$ cat src/rtl/led_seq_pkg.sv
// Shared types and defaults for the LED pattern sequencer.
package led_seq_pkg;

    typedef enum logic [1:0] {
        IDLE    = 2'd0,
        FETCH   = 2'd1,
        CAPTURE = 2'd2,
        HOLD    = 2'd3
    } state_t;

    localparam logic DIR_UP   = 1'b0;
    localparam logic DIR_DOWN = 1'b1;

    localparam int DEF_ADDR_W = 12;
    localparam int DEF_DATA_W = 4;

endpackage

$ cat src/rtl/led_seq_prescaler.sv
// Step-period counter: loads (PRESCALE_DIV << speed_sel) - 3, counts down on dec, flags terminal count.
// tc is combinational and is asserted only while dec is high and the count has reached zero.
module led_seq_prescaler #(
    parameter int PRESCALE_DIV = 50000000,
    parameter int CNT_W        = 32
) (
    input  logic       clk,
    input  logic       rst,
    input  logic       load,
    input  logic       dec,
    input  logic [1:0] speed_sel,
    output logic       tc
);

    localparam logic [CNT_W-1:0] BASE = CNT_W'(PRESCALE_DIV);

    if (((longint'(PRESCALE_DIV) << 3) >> CNT_W) != 0) begin : g_cnt_w_too_small
        $error("led_seq_prescaler: PRESCALE_DIV << 3 does not fit in CNT_W bits");
    end
    if (PRESCALE_DIV < 3) begin : g_div_too_small
        $error("led_seq_prescaler: PRESCALE_DIV must be at least 3");
    end

    logic [CNT_W-1:0] cnt;

    // FETCH and CAPTURE account for two cycles of each period, the
    // terminal-count cycle for one more: hence the -3.
    always_ff @(posedge clk) begin
        if (rst) begin
            cnt <= '0;
        end else if (load) begin
            cnt <= (BASE << speed_sel) - CNT_W'(3);
        end else if (dec && (cnt != '0)) begin
            cnt <= cnt - CNT_W'(1);
        end
    end

    assign tc = dec && (cnt == '0);

endmodule

$ cat src/rtl/led_pattern_sequencer.sv
// Steps a 1-cycle-latency pattern ROM at a programmable rate and registers each word onto the LEDs.
// Optional LED_SEQ_BOUNCE_EN: ping-pong addressing instead of wrap-around.
module led_pattern_sequencer
    import led_seq_pkg::*;
#(
    parameter int ADDR_W       = DEF_ADDR_W,
    parameter int DATA_W       = DEF_DATA_W,
    parameter int LAST_ADDR    = 4095,
    parameter int PRESCALE_DIV = 50000000,
    parameter int CNT_W        = 32
) (
    input  logic              clk,
    input  logic              rst,
    input  logic              run,
    input  logic              dir,
    input  logic [1:0]        speed_sel,
    output logic              rom_en,
    output logic [ADDR_W-1:0] rom_addr,
    input  logic [DATA_W-1:0] rom_data,
    output logic [DATA_W-1:0] led,
    output logic              step_pulse,
    output logic              wrap
);

    localparam logic [ADDR_W-1:0] LAST = ADDR_W'(LAST_ADDR);

    state_t            state;
    state_t            state_nxt;
    logic              cnt_load;
    logic              cnt_dec;
    logic              cnt_tc;
    logic              advance;
    logic              step_dir;
    logic              end_hit;
    logic [ADDR_W-1:0] addr_adv;
    logic              wrap_pend;

    led_seq_prescaler #(
        .PRESCALE_DIV (PRESCALE_DIV),
        .CNT_W        (CNT_W)
    ) u_prescaler (
        .clk       (clk),
        .rst       (rst),
        .load      (cnt_load),
        .dec       (cnt_dec),
        .speed_sel (speed_sel),
        .tc        (cnt_tc)
    );

    always_ff @(posedge clk) begin
        if (rst) begin
            state <= IDLE;
        end else begin
            state <= state_nxt;
        end
    end

    always_comb begin
        state_nxt = state;
        cnt_load  = 1'b0;
        cnt_dec   = 1'b0;
        advance   = 1'b0;
        case (state)
            IDLE: begin
                if (run) begin
                    state_nxt = FETCH;
                end
            end
            FETCH: begin
                state_nxt = CAPTURE;
            end
            CAPTURE: begin
                cnt_load  = 1'b1;
                state_nxt = HOLD;
            end
            HOLD: begin
                cnt_dec = 1'b1;
                if (cnt_tc) begin
                    advance   = 1'b1;
                    state_nxt = run ? FETCH : IDLE;
                end
            end
            default: begin
                state_nxt = IDLE;
            end
        endcase
    end

`ifdef LED_SEQ_BOUNCE_EN
    logic dir_q;

    // Direction is latched only when a run starts; reversals update it afterwards.
    always_ff @(posedge clk) begin
        if (rst) begin
            dir_q <= DIR_UP;
        end else if ((state == IDLE) && run) begin
            dir_q <= dir;
        end else if (advance && end_hit) begin
            dir_q <= ~dir_q;
        end
    end

    assign step_dir = dir_q;
`else
    assign step_dir = dir;
`endif

    always_comb begin
        end_hit  = 1'b0;
        addr_adv = rom_addr;
        if (step_dir == DIR_UP) begin
            if (rom_addr == LAST) begin
                end_hit = 1'b1;
`ifdef LED_SEQ_BOUNCE_EN
                addr_adv = rom_addr - ADDR_W'(1);
`else
                addr_adv = '0;
`endif
            end else begin
                addr_adv = rom_addr + ADDR_W'(1);
            end
        end else begin
            if (rom_addr == '0) begin
                end_hit = 1'b1;
`ifdef LED_SEQ_BOUNCE_EN
                addr_adv = ADDR_W'(1);
`else
                addr_adv = LAST;
`endif
            end else begin
                addr_adv = rom_addr - ADDR_W'(1);
            end
        end
    end

    // wrap_pend carries the end-of-range event from the advance to the next displayed step.
    always_ff @(posedge clk) begin
        if (rst) begin
            rom_addr   <= '0;
            led        <= '0;
            step_pulse <= 1'b0;
            wrap       <= 1'b0;
            wrap_pend  <= 1'b0;
        end else begin
            step_pulse <= (state == CAPTURE);
            wrap       <= (state == CAPTURE) && wrap_pend;
            if (state == CAPTURE) begin
                led       <= rom_data;
                wrap_pend <= 1'b0;
            end
            if (advance) begin
                rom_addr  <= addr_adv;
                wrap_pend <= end_hit;
            end
        end
    end

    assign rom_en = (state == FETCH);

endmodule

$ cat config.mk
export PLATFORM = ihp-sg13g2
export DESIGN_NAME = led_pattern_sequencer
export DESIGN_NICKNAME = d
export VERILOG_FILES = /design/src/rtl/led_seq_pkg.sv /design/src/rtl/led_seq_prescaler.sv /design/src/rtl/led_pattern_sequencer.sv
export SDC_FILE = /design/constraint.sdc
export NUM_CORES = 1
export LEC_CHECK = 0
export ABC_AREA = 1
export BUFFER_PORTS_ARGS = -buffer_cell sg13g2_buf_2
export CORE_ASPECT_RATIO = 0.7
export CORE_UTILIZATION = 55
export CTS_BUF_LIST = sg13g2_buf_2
export CTS_CLUSTER_SIZE = 6
export DETAILED_ROUTE_END_ITERATION = 7
export PLACE_DENSITY_LB_ADDON = 0.25
export SYNTH_ARGS = -nofsm -noshare
export SYNTH_HDL_FRONTEND = slang
export SYNTH_HIERARCHICAL = 1
export SYNTH_SLANG_ARGS = --single-unit
$ cat constraint.sdc
create_clock -name clk -period 5 [get_ports clk]
set_input_delay 0.5 -clock clk [delete_from_list [all_inputs] [get_ports clk]]
set_output_delay 0.5 -clock clk [all_outputs]
set_load 0.005 [all_outputs]
# Word-level counts from Yosys, hierarchy flattened
# Index checks and enable logic that the tools add are counted.
[totals]
regBits = 53
in_bits = 10
elab_cells = 46
out_inout_bits = 19
[op_classes]
eq_ne = 6
muxes = 18
n_reduce_logical = 10
addsub = 4
n_shift = 1
[op_table]
columns = ["cell", "count"]
rows = [
  ["two-way mux 32 bit", 2],
  ["two-way mux 12 bit", 3],
  ["zero test 32 bit", 1],
  ["nonzero test 32 bit", 1],
  ["left shift 26 x 2 -> 32 bit, first input constant", 1],
  ["subtractor 32 x 1 -> 32 bit, second input constant", 1],
  ["subtractor 32 x 2 -> 32 bit, second input constant", 1],
  ["adder 12 x 1 -> 12 bit, second input constant", 1],
  ["== test 12 bit, second input constant", 1],
  ["zero test 12 bit", 1],
  ["subtractor 12 x 1 -> 12 bit, second input constant", 1],
  ["two-way mux 1 bit", 10],
  ["case mux 2 bit (4 select lines)", 1],
  ["== test 2 bit, second input constant", 2],
  ["two-way mux 2 bit", 2],
  ["inequality test 2 bit, second input constant", 2],
  ["nonzero test 2 bit", 2],
  ["logical AND 1 bit", 3],
  ["== test 2 x 1 -> 1 bit, second input constant", 1],
  ["zero test 2 bit", 1],
  ["AND reduction 2 bit", 1],
]

# Depth between registers and ports, before layout
# Gate-level depths: netlist of the first run.
[logic_depth]
depth_word = 6
mapped_depth = 16
ltp_nobuf = 15

# Modules after synthesis
# The synthesis of the first run kept the hierarchy.
[by_module_without_submodules]
columns = ["module", "n_inst", "area_per_inst_um2", "seq_area_each_um2", "cells_per_inst"]
rows = [
  ["led_seq_prescaler", 1, 3913.7, 1567.6, 321],
  ["led_pattern_sequencer", 1, 2101.1, 1028.8, 148],
]

# Worst setup path after synthesis of the first run
# OpenSTA, ideal clock, no wires.
[synth_path]
path_kind = "reg-to-reg"
from = "register u_prescaler.cnt[0]"
to = "register rom_addr[4]"
stages_incl_launch_ff = 16
arrival_ns = 2.074
synth_period_minus_slack_ns = 2.204
path_slack_ns = 2.796
setup_time_ns = 0.130
n_path_buf = 1
t_required_ns = 4.870
cell_sequence = "dfrbpq_1 -> nor2_2 -> nand4_1 -> nor3_2 -> nand4_1 -> nor3_2 -> nand3_1 -> nor3_2 -> nand2_1 -> nor3_1 -> and2_1 -> inv_1 -> nor2_1 -> buf_1 -> a21oi_1 -> nor3_1"
[synth_between]
elab_chain_cells = 4
[synth_rtl]
columns = ["element", "line", "text"]
rows = [
  ["start, declared", "led_seq_prescaler.sv:24", "logic [CNT_W-1:0] cnt;"],
  ["start signal, assigned", "led_seq_prescaler.sv:32", "cnt <= (BASE << speed_sel) - CNT_W'(3);"],
  ["start signal, assigned", "led_seq_prescaler.sv:34", "cnt <= cnt - CNT_W'(1);"],
  ["zero test 32 bit", "led_seq_prescaler.sv:38", "assign tc = dec && (cnt == '0);"],
  ["logical AND 1 bit", "led_seq_prescaler.sv:38", ""],
  ["net cnt_tc", "led_pattern_sequencer.sv:31", "logic cnt_tc;"],
  ["two-way mux 1 bit", "led_pattern_sequencer.sv:78", "if (cnt_tc) begin"],
  ["two-way mux 1 bit", "led_pattern_sequencer.sv:63", "case (state)"],
  ["end signal, assigned", "led_pattern_sequencer.sv:152", "rom_addr <= addr_adv;"],
  ["end, declared", "led_pattern_sequencer.sv:18", "output logic [ADDR_W-1:0] rom_addr,"],
]
# The timed path passes the listed nets, and every way through them passes these cells.
# A chain may end at the register's enable or synchronous reset.

# Worst setup path after layout of the first run
[layout_path]
from = "register u_prescaler.cnt[0]"
to = "register wrap_pend"
[layout_between]
elab_chain_cells = 5
word_cells_on_any_way = 6
cone_classes = "mux (3); reduce/logical (3)"
[layout_rtl]
columns = ["element", "line", "text"]
rows = [
  ["zero test 32 bit (*)", "led_seq_prescaler.sv:38", ""],
  ["logical AND 1 bit (*)", "led_seq_prescaler.sv:38", ""],
  ["net cnt_tc", "led_pattern_sequencer.sv:31", ""],
  ["two-way mux 1 bit (*)", "led_pattern_sequencer.sv:78", ""],
  ["two-way mux 1 bit (*)", "led_pattern_sequencer.sv:63", ""],
  ["two-way mux 1 bit / nonzero test 2 bit (equally long branches)", "--", ""],
  ["end signal, assigned", "led_pattern_sequencer.sv:153", "wrap_pend <= end_hit;"],
  ["end, declared", "led_pattern_sequencer.sv:36", "logic wrap_pend;"],
]
# The timed path passes the listed nets; every way through them passes the cells marked *.

==> flow_metrics.tcl, run 1 <==
set metrics [dict create \
    synth-warning-count 4 \
    wl_metal3_mm 5.28 \
    fmaxAchievable_mhz 359 \
    synth_comb_area_leader "simple AND/OR/NAND/NOR gates" \
    grt_max_degree 9 \
    vias 3112 \
    syn_area_mm2 0.00601 \
    synth_top_flop_cell "dfrbpq_1" \
    coreArea_mm2 0.0103 \
    hold_buffers 0 \
    synthTopCellsByCount "nand2_1 (98), inv_1 (68), dfrbpq_1 (53)" \
    final_cell_area_mm2 0.00677 \
    drv_fanout 0 \
    pwr-share-seq 0.659 \
    synthSimpleGateAreaFrac 0.371 \
    worst_setup_path_start_kind "register" \
    ir_drop_mv 1.92 \
    n_tap_cell 0 \
    grt_pass1_wl_mm 17.8 \
    p_leak_nw 248 \
    fin_crit_ns 2.79 \
    cts_num_sinks 53 \
    finalNetCount 575 \
    cts-root-buf "buf_2" \
    wl_metal4_um 381 \
    synth_top_cell_area_share 0.432 \
    drt-total-wl_mm 10.6 \
    cts.clk_slew.worst_paths_ns 0.08 \
    maxSlewHeadroom 0.868 \
    powerDensity_mw_per_mm2 139 \
    cts_tree "done" \
    crit_type "register to register" \
    sw_frac_of_total 0.238 \
    worstPathMaxFanout 8 \
    syn_area_per_cell_um2 12.8 \
    finalWorstSetupSlack_ns 2.21 \
    antenna_cells 0 \
    routedWlPerCell_um 18.7 \
    io_buffers 28 \
    drive_gt1_frac 0.0936 \
    gp_congestion 0.491 \
    die_area_mm2 0.0196 \
    arrival_ns 2.94 \
    clk_path_buf_depth 2 \
    synth_seq_cells 53 \
    post_dp_cell_area_mm2 0.00667 \
    drv_slew 0 \
    synth_cell_type_count 26 \
    yosys.area.top_type "dfrbpq_1" \
    drc 0 \
    fin_cells 566 \
    cp-end-kind "register" \
    globalRoute.totalOverflow 0 \
    h-tree-depth 3 \
    start_util 0.582 \
    clock_latency_ns 0.28 \
    drtAntennaViolNets 0 \
    synthXorXnorAreaFrac 0.0265 \
    muxShareOfSynthArea 0 \
    synth-compound-area-share 0.0827 \
    pin_count 29 \
    grt_setup_unrepaired "false" \
    drt_iter0_markers 196 \
    first_global_vias 3149 \
    wl_metal2_mm 4.92 \
    synthTopCellsByArea "dfrbpq_1 (43%), nand2_1 (12%), inv_1 (6.2%), nor2_1 (6.2%), nand3_1 (5.7%)" \
    grt_usage 0.0759 \
    netSwitchingPower_uw 225 \
    worst_pin_slew_ns 0.330 \
    required_ns 5.15 \
    clock_power_share 0.137 \
    combPwrFrac 0.204 \
    die_x_um 160 \
    placed_cells 554 \
    cts_setup_buffers 0 \
    finalHoldViolCount 0 \
    vias_per_cell 5.50 \
    cts-resized-gates 0 \
    post-route-util 0.655 \
    dp_hpwl_mm 8.41 \
    timing.setup.tns_ns 0 \
    maxCapViolations 0 \
    timing.hold.worst.class "register to register" \
    antenna_found_initial 0 \
    status "finished, final reports clean" \
    rows 22 \
    drt_pass1_iterations 4 \
    yosysSeqAreaShare 0.432 \
    place_ws_ns 2.27 \
    synth.most_common_cell "nand2_1" \
    post-route-period-util 0.558 \
    power.internal_uw 718 \
    syn_inst 469 \
    die_h_um 122 \
    area_delta_synth_final_pct 12.5 \
    setup_violations 0 \
    numCtsBuffers 9 \
    skew_ns 0.0220 \
]
cell type report:
class | count | area [µm²]
multi-input combinational | 328 | 2890
sequential | 53 | 2600
tie | 53 | 385
fill | 555 | 3570
timing repair buffer | 51 | 421
clock inverter | 3 | 16.3
clock buffer | 9 | 81.6
inverter | 69 | 377
stage by stage:
| step | hold WS (ns) | total power [mW] |
|---|---|---|
| 3_5_place_dp | 0.282 | 0.822 |
| 4_1_cts | 0.305 | 0.944 |
| 6_report | 0.300 | 0.943 |
| 2_1_floorplan | 0.258 | 0.779 |
| 3_3_place_gp | 0.278 | 0.818 |
| 5_1_grt | 0.328 | 0.993 |
cell families after synthesis:
group,after synthesis
DFF,53
other,2
AOI/OAI and AO/OA,54
xor gates and xnor gates,11
and+or+nand+nor,263
buffers and inverters,86
state kept, by name, summed over array words and instances (netlist names):
signal	cells
led	4
wrap_pend	1
step_pulse	1
rom_addr	12
wrap	1
state	2
u_prescaler/cnt	32
worst max-delay path, cell delays in order, from the launching register on:
cell and delay [ns]:
dfrbpq_1 0.21, nor2_2 0.09, nand4_1 0.22, nor3_2 0.16, nand4_1 0.25, nor3_2 0.16
nand3_1 0.26, nor3_2 0.13, nand2_1 0.12, nor3_1 0.17, and2_1 0.13, inv_1 0.05
nor2_1 0.25, buf_1 0.24, inv_1 0.09, a21oi_1 0.08, a21oi_1 0.07
power groups by stage:
stage	clock network, mW	registers (mW)	logic [mW]
final	0.129	0.621	0.192
after global routing	0.150	0.622	0.221
after CTS	0.134	0.621	0.189
after detailed placement	0	0.635	0.188
after global placement	0	0.634	0.184
after floorplan	0	0.630	0.149
final timing paths:
path	start	end	slack [ns]	cells past startpoint
setup / recovery	u_prescaler/cnt[0]$_SDFFE_PP0P_	wrap_pend$_SDFFE_PP0P_	2.21	16
hold / removal	wrap_pend$_SDFFE_PP0P_	wrap$_SDFF_PP0_	0.30	2
setup reg to reg	u_prescaler/cnt[0]$_SDFFE_PP0P_	wrap_pend$_SDFFE_PP0P_	2.21	16
hold reg to reg	wrap_pend$_SDFFE_PP0P_	wrap$_SDFF_PP0_	0.30	2
routing by layer:
metal	share of wire	GRT usage	up-vias
Metal4	0.036	0.00115	0
Metal5	0	0	-
Metal2	0.46	0.174	1379
Metal3	0.50	0.133	62
Metal1	-	-	1671
cells in the final DEF (no fill, tap or decap), drive strengths merged, types with 2 or more instances in the layout:
master / n
and3: 6
nand2b: 5
dfrbpq: 53
nor4: 4
nand2: 102
tiehi: 53
nand4: 14
inv: 72
xnor2: 10
nor3: 20
nor2b: 19
a21o: 2
buf: 60
nand3: 38
nor2: 54
a21oi: 33
o21ai: 19
No activity file was read; power rests on OpenSTA's default activity.
==> run 2, diff against run 1 <==
Settings changed: ABC_AREA 1 to 0.
Clock period 5 ns to 2.35 ns, I/O delays scaled along.
==> flow_metrics.tcl, run 2 <==
set metrics [dict create \
    die_h_um 119 \
    grt_usage 0.0771 \
    drt-total-wl_mm 10.0 \
    wl_metal2_mm 4.84 \
    start_util 0.586 \
    cts_tree "done" \
    synthTopCellsByArea "dfrbpq_1 (47%), a21oi_1 (6.9%), o21ai_1 (4.2%), nor2_1 (3.8%), nand2_1 (3.7%)" \
    fmaxAchievable_mhz 508 \
    drc 0 \
    n_tap_cell 0 \
    numCtsBuffers 9 \
    first_global_vias 2772 \
    synth_cell_type_count 37 \
    worst_pin_slew_ns 0.389 \
    cts.clk_slew.worst_paths_ns 0.09 \
    cts_num_sinks 53 \
    maxSlewHeadroom 0.845 \
    io_buffers 28 \
    largest_reg_flops 32 \
    wl_metal3_mm 4.79 \
    worstPathMaxFanout 8 \
    skew_ns 0.0158 \
    p_total_mw 1.81 \
    fin_crit_ns 1.97 \
    post-route-util 0.657 \
    arrival_ns 2.14 \
    layout_common_cells "dfrbpq_1 (53), tiehi (53), a21oi_1 (42)" \
    synth_top_flop_cell "dfrbpq_1" \
    place_ws_ns 0.422 \
    grt_pass1_wl_mm 16.5 \
    vias 2731 \
    grt_max_degree 9 \
    finalNetCount 453 \
    cts-resized-gates 0 \
    vias_per_cell 6.15 \
    routedWlPerCell_um 22.6 \
    synth_top_cell_area_share 0.467 \
    die_area_mm2 0.0185 \
    h-tree-depth 3 \
    finalWorstSetupSlack_ns 0.381 \
    top_regs "u_prescaler/cnt x32, rom_addr x12, led x4" \
    cts-root-buf "buf_2" \
    r2r-start "u_prescaler/cnt[3]$_SDFFE_PP0P_" \
    gp_congestion 0.471 \
    holdPathStages 2 \
    r2r-end "rom_addr[4]$_SDFFE_PP0P_" \
    grt_setup_unrepaired "false" \
    crit_type "register to register" \
    coreArea_mm2 0.00949 \
    timing.setup.tns_ns 0 \
    ir_drop_mv 3.11 \
    dp_hpwl_mm 7.77 \
    area_delta_synth_final_pct 12.1 \
    finalHoldViolCount 0 \
    clock_latency_ns 0.28 \
    die_x_um 155 \
    synth_seq_cells 53 \
    fillers 491 \
    drv_slew 0 \
    cts_setup_buffers 0 \
    synth.most_common_cell "dfrbpq_1" \
    globalRoute.totalOverflow 0 \
    wl_metal4_um 353 \
    crit_path_end "rom_addr[4]$_SDFFE_PP0P_" \
    post-route-period-util 0.838 \
    p_leak_nw 225 \
    rows 21 \
    syn_inst 351 \
    drt_iter0_markers 175 \
    worst-r2r-cell-count 9 \
    crit_start "u_prescaler/cnt[3]$_SDFFE_PP0P_" \
    drive_gt1_frac 0.117 \
    maxCapViolations 0 \
    setup_violations 0 \
    drtAntennaViolNets 0 \
    syn_area_mm2 0.00556 \
    drv_fanout 0 \
    clk_path_buf_depth 2 \
    worst_setup_path_start_kind "register" \
    syn_area_per_cell_um2 15.8 \
    fin_cells 444 \
    reg2reg_slack_ns 0.38 \
    placed_cells 432 \
    pin_count 29 \
    powerDensity_mw_per_mm2 291 \
    antenna_cells 0 \
    yosys.area.top_type "dfrbpq_1" \
    synthTopCellsByCount "dfrbpq_1 (53), a21oi_1 (42), nor2_1 (29)" \
    synth-warning-count 4 \
    antenna_found_initial 0 \
    timing.hold.worst.class "input pin to register" \
    regMostFlops "u_prescaler/cnt" \
    hold_buffers 0 \
    cp-end-kind "register" \
    required_ns 2.52 \
    yosysSeqAreaShare 0.467 \
    drt_pass1_iterations 4 \
    status "finished, final reports clean" \
]
-- run 2: cell count changes after synthesis, sizes merged, moves of 9 or more --
cell   delta
a21oi     +9
nand3    -23
inv      -56
or3       +9
nand2    -73
and2      +9
nor2b    -13
nor2     -24
-- run 2: metrics by stage --
step	hold WS, ns	cell area (µm²)
global placement	0.268	6130
finish	0.119	6230
CTS	0.116	6230
global route	0.0904	6230
detailed placement	0.265	6130
floorplan	0.255	5930
-- run 2: metal layers --
layer / share of wire / global-route usage / vias to the layer above
Metal3: 0.48 / 0.138 / 90
Metal1: - / - / 1417
Metal4: 0.035 / 0 / 6
Metal5: 0.0048 / 0 / -
Metal2: 0.48 / 0.174 / 1218
-- run 2: final cells by class --
cell class | count | area (µm²) | area share
clock inverter | 3 | 16.3 | 0.00262
tie | 53 | 385 | 0.0617
multi-input combinational | 267 | 2700 | 0.433
inverter | 13 | 70.8 | 0.0114
timing repair buffer | 46 | 385 | 0.0617
sequential | 53 | 2600 | 0.417
clock buffer | 9 | 81.6 | 0.0131
-- run 2: cells by family after synthesis --
kind of cell / Yosys count / share of synthesized area
AOI/OAI and AO/OA: 79 / 0.135
xor gates and xnor gates: 23 / 0.0601
buffers and inverters: 29 / 0.0447
DFF: 53 / 0.467
muxes: 1 / 0.00359
other: 2 / 0.00261
and+or+nand+nor: 164 / 0.287
-- run 2: worst min path at each step --
stage,from,endpoint,slack [ns]
after CTS,rst,u_prescaler/cnt[21]$_SDFFE_PP0P_,0.12
after global routing,rom_data[2],led[2]$_SDFFE_PP0P_,0.09
after floorplan,wrap_pend$_SDFFE_PP0P_,wrap$_SDFF_PP0_,0.26
final,rst,u_prescaler/cnt[21]$_SDFFE_PP0P_,0.12
after detailed placement,wrap_pend$_SDFFE_PP0P_,wrap$_SDFF_PP0_,0.26
after global placement,wrap_pend$_SDFFE_PP0P_,wrap$_SDFF_PP0_,0.27
-- run 2: where the power goes --
part / switching, mW / internal [mW]
Clock: 0.192 / 0.0802
Combinational: 0.153 / 0.0867
Sequential: 0.0298 / 1.27
Total: 0.375 / 1.44
-- run 2: critical path, stage by stage, from the launching register on --
cell and delay, ns:
dfrbpq_1 0.23, nor4_2 0.28, nand4_1 0.28, or4_1 0.28
nor3_1 0.16, nand3_1 0.15, buf_1 0.18, a21oi_1 0.13
xnor2_1 0.12, nor2_1 0.05
